**src/rtl/fp32_uart_pkg.sv**
```systemverilog
// Shared fp32 UART definitions: FSM state encoding and default framing.
// Used by both the transmit and receive sides.
package fp32_uart_pkg;

    typedef enum logic [2:0] {
        ST_IDLE,
        ST_START,
        ST_DATA,
        ST_STOP,
        ST_GAP
    } uart_state_e;

    localparam int DEF_CLKS_PER_BIT = 444;
    localparam int DEF_NUM_BYTES    = 4;

endpackage

```
**src/rtl/fp32_uart_baud_cnt.sv**
```systemverilog
// Bit-period counter: counts 0..CLKS_PER_BIT-1 and flags the last cycle.
// Held at zero while clear_i is high.
module fp32_uart_baud_cnt
    import fp32_uart_pkg::*;
#(
    parameter int CLKS_PER_BIT = DEF_CLKS_PER_BIT
) (
    input  logic CLK_I,
    input  logic RSTL_I,
    input  logic clear_i,
    output logic bit_end_o
);

    localparam int CW = (CLKS_PER_BIT > 1) ? $clog2(CLKS_PER_BIT) : 1;
    localparam logic [CW-1:0] LAST = CW'(CLKS_PER_BIT - 1);

    logic [CW-1:0] cnt_q;
    logic [CW-1:0] cnt_d;

    assign bit_end_o = (cnt_q == LAST);

    always_comb begin
        cnt_d = cnt_q + 1'b1;
        if (clear_i || bit_end_o) begin
            cnt_d = '0;
        end
    end

    always_ff @(posedge CLK_I or negedge RSTL_I) begin
        if (!RSTL_I) begin
            cnt_q <= '0;
        end else begin
            cnt_q <= cnt_d;
        end
    end

endmodule

```
**src/rtl/fp32_uart_tx.sv**
```systemverilog
// fp32 UART transmitter: sends one 32-bit word as NUM_BYTES 8N1 frames,
// LSB byte first, each frame followed by an extra high gap bit.
module fp32_uart_tx
    import fp32_uart_pkg::*;
#(
    parameter int CLKS_PER_BIT = DEF_CLKS_PER_BIT,
    parameter int NUM_BYTES    = DEF_NUM_BYTES
) (
    input  logic        CLK_I,
    input  logic        RSTL_I,
    input  logic        TX_VALID_I,
    input  logic [31:0] TX_DATA_I,
    output logic        TX_READY_O,
    output logic        UART_TX_O,
    output logic        TX_DONE_O
);

    localparam int BW = $clog2(NUM_BYTES + 1);
    localparam logic [BW-1:0] LAST_BYTE = BW'(NUM_BYTES - 1);

    uart_state_e   state_q;
    logic [31:0]   shift_q;
    logic [2:0]    bit_q;
    logic [BW-1:0] byte_q;
    logic          tx_q;
    logic          ready_q;
    logic          done_q;

    logic          bit_end;
    logic          handshake;
    logic          baud_clear;

    assign handshake  = TX_VALID_I && ready_q;
    assign baud_clear = (state_q == ST_IDLE);

    assign TX_READY_O = ready_q;
    assign UART_TX_O  = tx_q;
    assign TX_DONE_O  = done_q;

    fp32_uart_baud_cnt #(
        .CLKS_PER_BIT(CLKS_PER_BIT)
    ) u_baud (
        .CLK_I     (CLK_I),
        .RSTL_I    (RSTL_I),
        .clear_i   (baud_clear),
        .bit_end_o (bit_end)
    );

    always_ff @(posedge CLK_I or negedge RSTL_I) begin
        if (!RSTL_I) begin
            state_q <= ST_IDLE;
            shift_q <= '0;
            bit_q   <= '0;
            byte_q  <= '0;
            tx_q    <= 1'b1;
            ready_q <= 1'b1;
            done_q  <= 1'b0;
        end else begin
            done_q <= 1'b0;
            unique case (state_q)
                ST_IDLE: begin
                    if (handshake) begin
                        state_q <= ST_START;
                        shift_q <= TX_DATA_I;
                        bit_q   <= '0;
                        byte_q  <= '0;
                        tx_q    <= 1'b0;
                        ready_q <= 1'b0;
                    end
                end
                ST_START: begin
                    if (bit_end) begin
                        state_q <= ST_DATA;
                        tx_q    <= shift_q[0];
                    end
                end
                // Shifting once per data bit leaves the next byte at [7:0].
                ST_DATA: begin
                    if (bit_end) begin
                        shift_q <= {1'b0, shift_q[31:1]};
                        bit_q   <= bit_q + 1'b1;
                        if (bit_q == 3'd7) begin
                            state_q <= ST_STOP;
                            tx_q    <= 1'b1;
                        end else begin
                            tx_q <= shift_q[1];
                        end
                    end
                end
                ST_STOP: begin
                    if (bit_end) begin
                        state_q <= ST_GAP;
                    end
                end
                ST_GAP: begin
                    if (bit_end) begin
                        byte_q <= byte_q + 1'b1;
                        if (byte_q == LAST_BYTE) begin
                            state_q <= ST_IDLE;
                            ready_q <= 1'b1;
                            done_q  <= 1'b1;
                        end else begin
                            state_q <= ST_START;
                            tx_q    <= 1'b0;
                        end
                    end
                end
                default: begin
                    state_q <= ST_IDLE;
                end
            endcase
        end
    end

endmodule

```
**config.mk**
```make
export PLATFORM = asap7
export DESIGN_NAME = fp32_uart_tx
export DESIGN_NICKNAME = d
export VERILOG_FILES = /design/src/rtl/fp32_uart_pkg.sv /design/src/rtl/fp32_uart_baud_cnt.sv /design/src/rtl/fp32_uart_tx.sv
export SDC_FILE = /design/constraint.sdc
export NUM_CORES = 1
export LEC_CHECK = 0
export BUFFER_PORTS_ARGS = -buffer_cell BUFx2_ASAP7_75t_R
export CORE_MARGIN = 1
export CORE_UTILIZATION = 38
export CORNER = BC
export CTS_CLUSTER_SIZE = 28
export DETAILED_ROUTE_END_ITERATION = 6
export PLACE_DENSITY = 0.58
export SYNTH_ARGS = -nofsm -noshare
export SYNTH_HDL_FRONTEND = slang
export SYNTH_SLANG_ARGS = --single-unit
```
**constraint.sdc**
```tcl
# times in ps, capacitances in fF
create_clock -name CLK_I -period 230 [get_ports CLK_I]
set_clock_uncertainty 10 [all_clocks]
set_input_delay 23 -clock CLK_I [delete_from_list [all_inputs] [get_ports CLK_I]]
set_output_delay 23 -clock CLK_I [all_outputs]
set_load 1 [all_outputs]
```
==> flow_summary.ini, run 1 <==
[outcome]
status = finished clean

[detailed_routing]
wire_per_inst_microns = 1.69
finalWirelength_microns = 802
dr.pass1.iters = 4
vias_per_cell = 6.22
num_vias = 2954
drtIter0Drc = 127
wl_m3_microns = 394
wl_m2_microns = 321
ant_nets = 0
drc_errors = 0
dr_wl_m4_microns = 63

[cts]
clk_pin_slew_ps = 34
cts_buffers = 5
clk_latency_ps = 42
htreeDepth = 2
root_buffer = BUFx2
cts.sinks = 53
cts_tree = built
cts_buffer_depth = 2

[sta]
hold_viol_final = 0
timing.fmax_ghz = 4.57
slew_viol_final = 0
slew_headroom_pct = 74.3
period_share_pct = 95.1
setup_tns_ps = 0
setup_viol_count_final = 0
grt_setup_unrepaired = no
tightest_slew_ps = 82.1
worst_slack_ps = 11.3
post-route-min-period_ps = 219

[synthesis]
ys_seq_elements = 53
synth_area_leaders = DFFASRHQNx1, OA211x2, NAND2x1
synth_area_sq_um = 40.8
synth.most_common_cell = DFFASRHQNx1
ys_warn_count = 1
synthFlopType = DFFASRHQNx1
synth_cells = 269
synth_top_area_share_pct = 49.2
async_flop_share_pct = 100
ys_seq_area_share_pct = 49.2
synth_top_area_cell = DFFASRHQNx1
avgSynthCellArea_sq_um = 0.152
ys_types = 28
ys_top_cells_by_count = DFFASRHQNx1, NAND2x1, OA211x2, AOI21x1, INVx1

[floorplan]
dieWidth_microns = 12.4
row_count = 38
die_h_microns = 12.4
top_level_ports = 38
core_area_sq_um = 106
die_area_sq_um = 153
start_util_pct = 38.6

[worst_hold_path]
hold_end = shift_q[31]
hp-start = TX_DATA_I[31]
hold_class = in2reg
min_path_cells = 4

[power_and_ir_drop]
power_leakage_nw = 26.9
vdd_drop_max_uv = 5940
powerDensity_mw_per_mm2 = 19500

[layout]
final_nets = 433
diodes = 0
drive_above_1_share_pct = 39.3
final_cells = 475
synthToLayoutAreaGrowth_pct = 26.0

[worst_setup_path]
path_class = reg2reg
crit_path_start_kind = flop
worstPathRequired_ps = 248
worstPathArrival_ps = 237
rr_startpoint = u_baud.cnt_q[3]
worst_setup_path_end_kind = flop
rrSetupSlack_ps = 11
crit_fanout = 8
worstReg2RegEnd = UART_TX_O
reg2regPathDepth = 5
cp-startpoint = u_baud.cnt_q[3]

[placed_design]
dp_cells = 430
pre_cts_slack_ps = 14.4
dpl.hpwl_microns = 546
gp_congestion = 0.499
io_buffers = 37

[global_routing]
grt_pass1_vias = 2825
grt_start_max_net_pins = 33
grt_pass1_wl_microns = 1330
track_usage_pct = 6.64
grt_overflow = 0

[job]
maxCapViolCount = 0
through the flow:
step	utilization, %	power [W]	hold WS, ps	area (sq um)
3_5_place_dp	45.4	0.000834	28.1	48.0
2_1_floorplan	-	0.000763	-12.8	43.1
6_report	48.6	0.00100	5.42	51.4
3_3_place_gp	45.4	0.000829	28.1	48.0
5_1_grt	48.6	0.00104	1.98	51.4
4_1_cts	48.3	0.00101	0.238	51.1
area by class of cell:
| class | count | area (sq um) |
|---|---|---|
| sequential | 53 | 20.1 |
| tie | 53 | 2.32 |
| clock inverter | 1 | 0.0729 |
| tap | 76 | 2.22 |
| clock buffer | 7 | 0.612 |
| fill | 561 | 54.4 |
| multi-input combinational | 179 | 18.6 |
| inverter | 20 | 0.875 |
| timing repair buffer | 86 | 6.69 |
cells by family after synthesis:
family	after synthesis	share of synthesized area (%)
AND/OR/NAND/NOR	82	18.5
XOR/XNOR	4	1.61
buffers and inverters	37	5.50
AO/OA/AOI/OAI	92	25.1
flip-flops	53	49.2
other	1	0.107
worst max-delay path by stage:
stage	to	slack [ps]	depth (start not counted)
6_report	UART_TX_O	11	5
5_1_grt	UART_TX_O	4	5
4_1_cts	shift_q[17]	7	5
3_5_place_dp	shift_q[12]	14	5
3_3_place_gp	shift_q[11]	15	5
2_1_floorplan	shift_q[20]	21	6
registers in the layout, indices dropped and copies added (netlist names):
| name | count |
|---|---|
| TX_READY_O | 1 |
| u_baud.cnt_q | 9 |
| UART_TX_O | 1 |
| shift_q | 32 |
| TX_DONE_O | 1 |
| bit_q | 3 |
| byte_q | 3 |
| state_q | 3 |
worst max-delay path, cell delays in order, from the launching register on:
cell,delay [ps]
DFFASRHQNx1,54
OR5x1,44
OR3x1,40
AO221x1,33
AOI21x1,10
AO21x1,12
repair_timing:
action                     CTS  global route
setup endpoints to repair    0            20
setup buffers                0             0
gates resized for setup      0             1
hold buffers                33             3
hold endpoints to repair    51             3
power by group:
part	switching, W	internal [W]	total (W)
Clock	0.000108	0.0000575	0.000165
Sequential	0.0000945	0.000476	0.000570
Combinational	0.000116	0.000151	0.000267
metal layers:
layer	GRT usage, %	vias up	share of wire (%)
M1	-	1140	-
M2	15.9	1632	40
M3	13.2	156	49
M4	1.84	26	7.9
M5	1.50	0	2.7
M6	0	0	0
M7	0	-	0
cell usage in the layout (no fill, tap or decap), drive strengths merged, types with 3 or more instances in the layout:
master      n
AO21       19
NOR2        4
BUF        93
OA211      31
OAI21       6
AND3       13
OR3         9
INV        21
OR5         3
AOI21      26
AND2        3
OA21        8
NAND2      37
OR2         8
TIEHI      53
XOR2        3
DFFASRHQN  53
Power figures use the tool's default switching activity.
==> run 2: changes to the inputs <==
--- a/config.mk
+++ b/config.mk
@@ -11,6 +11,7 @@
 export CORNER = BC
 export CTS_CLUSTER_SIZE = 28
 export DETAILED_ROUTE_END_ITERATION = 6
+export MAX_ROUTING_LAYER = M5
 export PLACE_DENSITY = 0.58
 export SYNTH_ARGS = -nofsm -noshare
 export SYNTH_HDL_FRONTEND = slang
==> run 2 against run 1 <==
Combinational power hardly changed. Critical endpoint is now shift_q[15]. Clock power grew 3%. Final area is essentially flat. Largest power group unchanged. Routed wire length down 2.2%. Critical path depth is the same. Non-clock buffer count is 1 higher. Sequential power is essentially flat.
==> flow_summary.ini, run 2 (synthesized netlist as in run 1, its figures left out) <==
[sta]
slew_viol_final = 0
post-route-min-period_ps = 225
slew_headroom_pct = 74.6
period_share_pct = 97.9
timing.fmax_ghz = 4.44
hold_viol_final = 0
setup_viol_count_final = 0
setup_tns_ps = 0
grt_setup_unrepaired = yes
tightest_slew_ps = 81.3

[floorplan]
row_count = 38
start_util_pct = 38.6
top_level_ports = 38
core_area_sq_um = 106
dieWidth_microns = 12.4
die_h_microns = 12.4
die_area_sq_um = 153

[worst_setup_path]
worstPathArrival_ps = 243
worst_setup_path_end_kind = flop
worstPathRequired_ps = 248
critPathTopFamily = compound AO/OA/AOI/OAI gates
cp_cell_sequence = OR5x1, NOR3x2, AO21x2, OA211x2, AO21x1
critPathMaxStageDelay_ps = 54
crit_path_start_kind = flop
cp_slowest_cell = DFFASRHQNx1
path_class = reg2reg
cp_num_buf_inv = 0
crit_fanout = 32

[cts]
cts_buffers = 5
clk_pin_slew_ps = 35
cts_resized = 0
htreeDepth = 2
root_buffer = BUFx2
cts_buffer_depth = 2
cts_setup_buffers = 0
cts_tree = built
clk_latency_ps = 42
cts.sinks = 53

[layout]
final_cell_mix = BUFx2, DFFASRHQNx1, TIEHIx1
synthToLayoutAreaGrowth_pct = 25.8
diodes = 0
drive_above_1_share_pct = 39.2
final_common_cell = BUFx2
top_regs = shift_q x32, u_baud.cnt_q x9
fill_cells = 577
largest_reg_flops = 32
final_nets = 433
regMostFlops = shift_q

[global_routing]
track_usage_pct = 8.50
grt_start_max_net_pins = 33
grt_pass1_wl_microns = 1310
grt_pass1_vias = 2814
grt_overflow = 0

[detailed_routing]
drc_errors = 0
wire_per_inst_microns = 1.65
num_vias = 2990
vias_per_cell = 6.31
finalWirelength_microns = 784
highest_layer = M5
wl_m3_microns = 389
ant_nets = 0
dr.pass1.iters = 4
drtIter0Drc = 104
wl_m2_microns = 320
dr_wl_m4_microns = 49

[worst_hold_path]
hold_class = in2reg

[power_and_ir_drop]
power_leakage_nw = 26.8
total_power_w = 0.00101
vdd_drop_max_uv = 5900
powerDensity_mw_per_mm2 = 19600

[outcome]
status = finished clean

[job]
maxCapViolCount = 0

[placed_design]
io_buffers = 37
dpl.hpwl_microns = 543
gp_congestion = 0.534
## run 2: cell types whose count changed in the layout (fill, tap and decap cells not counted)
cell,before,now
AO21x2,8,7
BUFx8,1,0
BUFx12,0,1
## run 2: repair_timing
item | CTS | global route
endpoints found under the setup margin | 0 | 8
hold buffers | 34 | 3
hold endpoints to repair | 51 | 3
## run 2: path summary, 6_finish.rpt
path	start	cells after the start	slack (ps)	to
hold / removal	TX_DATA_I[11]	5	6	shift_q[11]
setup reg to reg	u_baud.cnt_q[3]	5	5	shift_q[15]
setup / recovery	u_baud.cnt_q[3]	5	5	shift_q[15]
min in group asynchronous	RSTL_I	5	12	shift_q[27]
max in group asynchronous	RSTL_I	5	160	u_baud.cnt_q[5]
hold reg to reg	shift_q[2]	1	29	shift_q[2]
## run 2: metal layers
metal  up-vias  global-route usage [%]
M3         124                    13.4
M2        1700                    15.2
M4          29                    1.63
M7           -                       -
M5           0                    1.61
M6           0                       -
M1        1137                       -
## run 2: layout make-up
cell class / count / area [sq um] / share of cell area [%]
Clock buffer: 6 / 0.598 / 1.16
Clock inverter: 1 / 0.0729 / 0.142
Inverter: 20 / 0.875 / 1.70
Multi-Input combinational cell: 178 / 18.5 / 35.9
Sequential cell: 53 / 20.1 / 39.1
Tap cell: 76 / 2.22 / 4.31
Tie cell: 53 / 2.32 / 4.51
Timing Repair Buffer: 87 / 6.77 / 13.2
## run 2: stage by stage
| stage | utilization [%] | instances | hold WS, ps | worst slack [ps] | area (sq um) |
|---|---|---|---|---|---|
| 2_1_floorplan | - | 321 | -12.8 | 21.1 | 43.1 |
| 3_3_place_gp | 45.4 | 430 | 27.6 | 15.0 | 48.0 |
| 3_5_place_dp | 45.4 | 430 | 28.3 | 14.3 | 48.0 |
| 4_1_cts | 48.4 | 471 | 0.0502 | 7.61 | 51.2 |
| 5_1_grt | 48.6 | 474 | 4.28 | -0.788 | 51.4 |
| 6_report | 48.6 | 474 | 6.29 | 4.73 | 51.4 |
## run 2: where the power goes
| group | leakage [nW] | switching (W) | internal (W) | total (W) |
|---|---|---|---|---|
| logic | 20.2 | 0.000116 | 0.000153 | 0.000269 |
| registers | 6.17 | 0.0000934 | 0.000476 | 0.000569 |
| clock network | 0.495 | 0.000108 | 0.0000620 | 0.000170 |
## run 2: worst register-to-register path: cells and delay by family, from the launching register on
kind	cells	stage delay, ps
compound gates	3	88
simple gates	2	59
flops	1	54
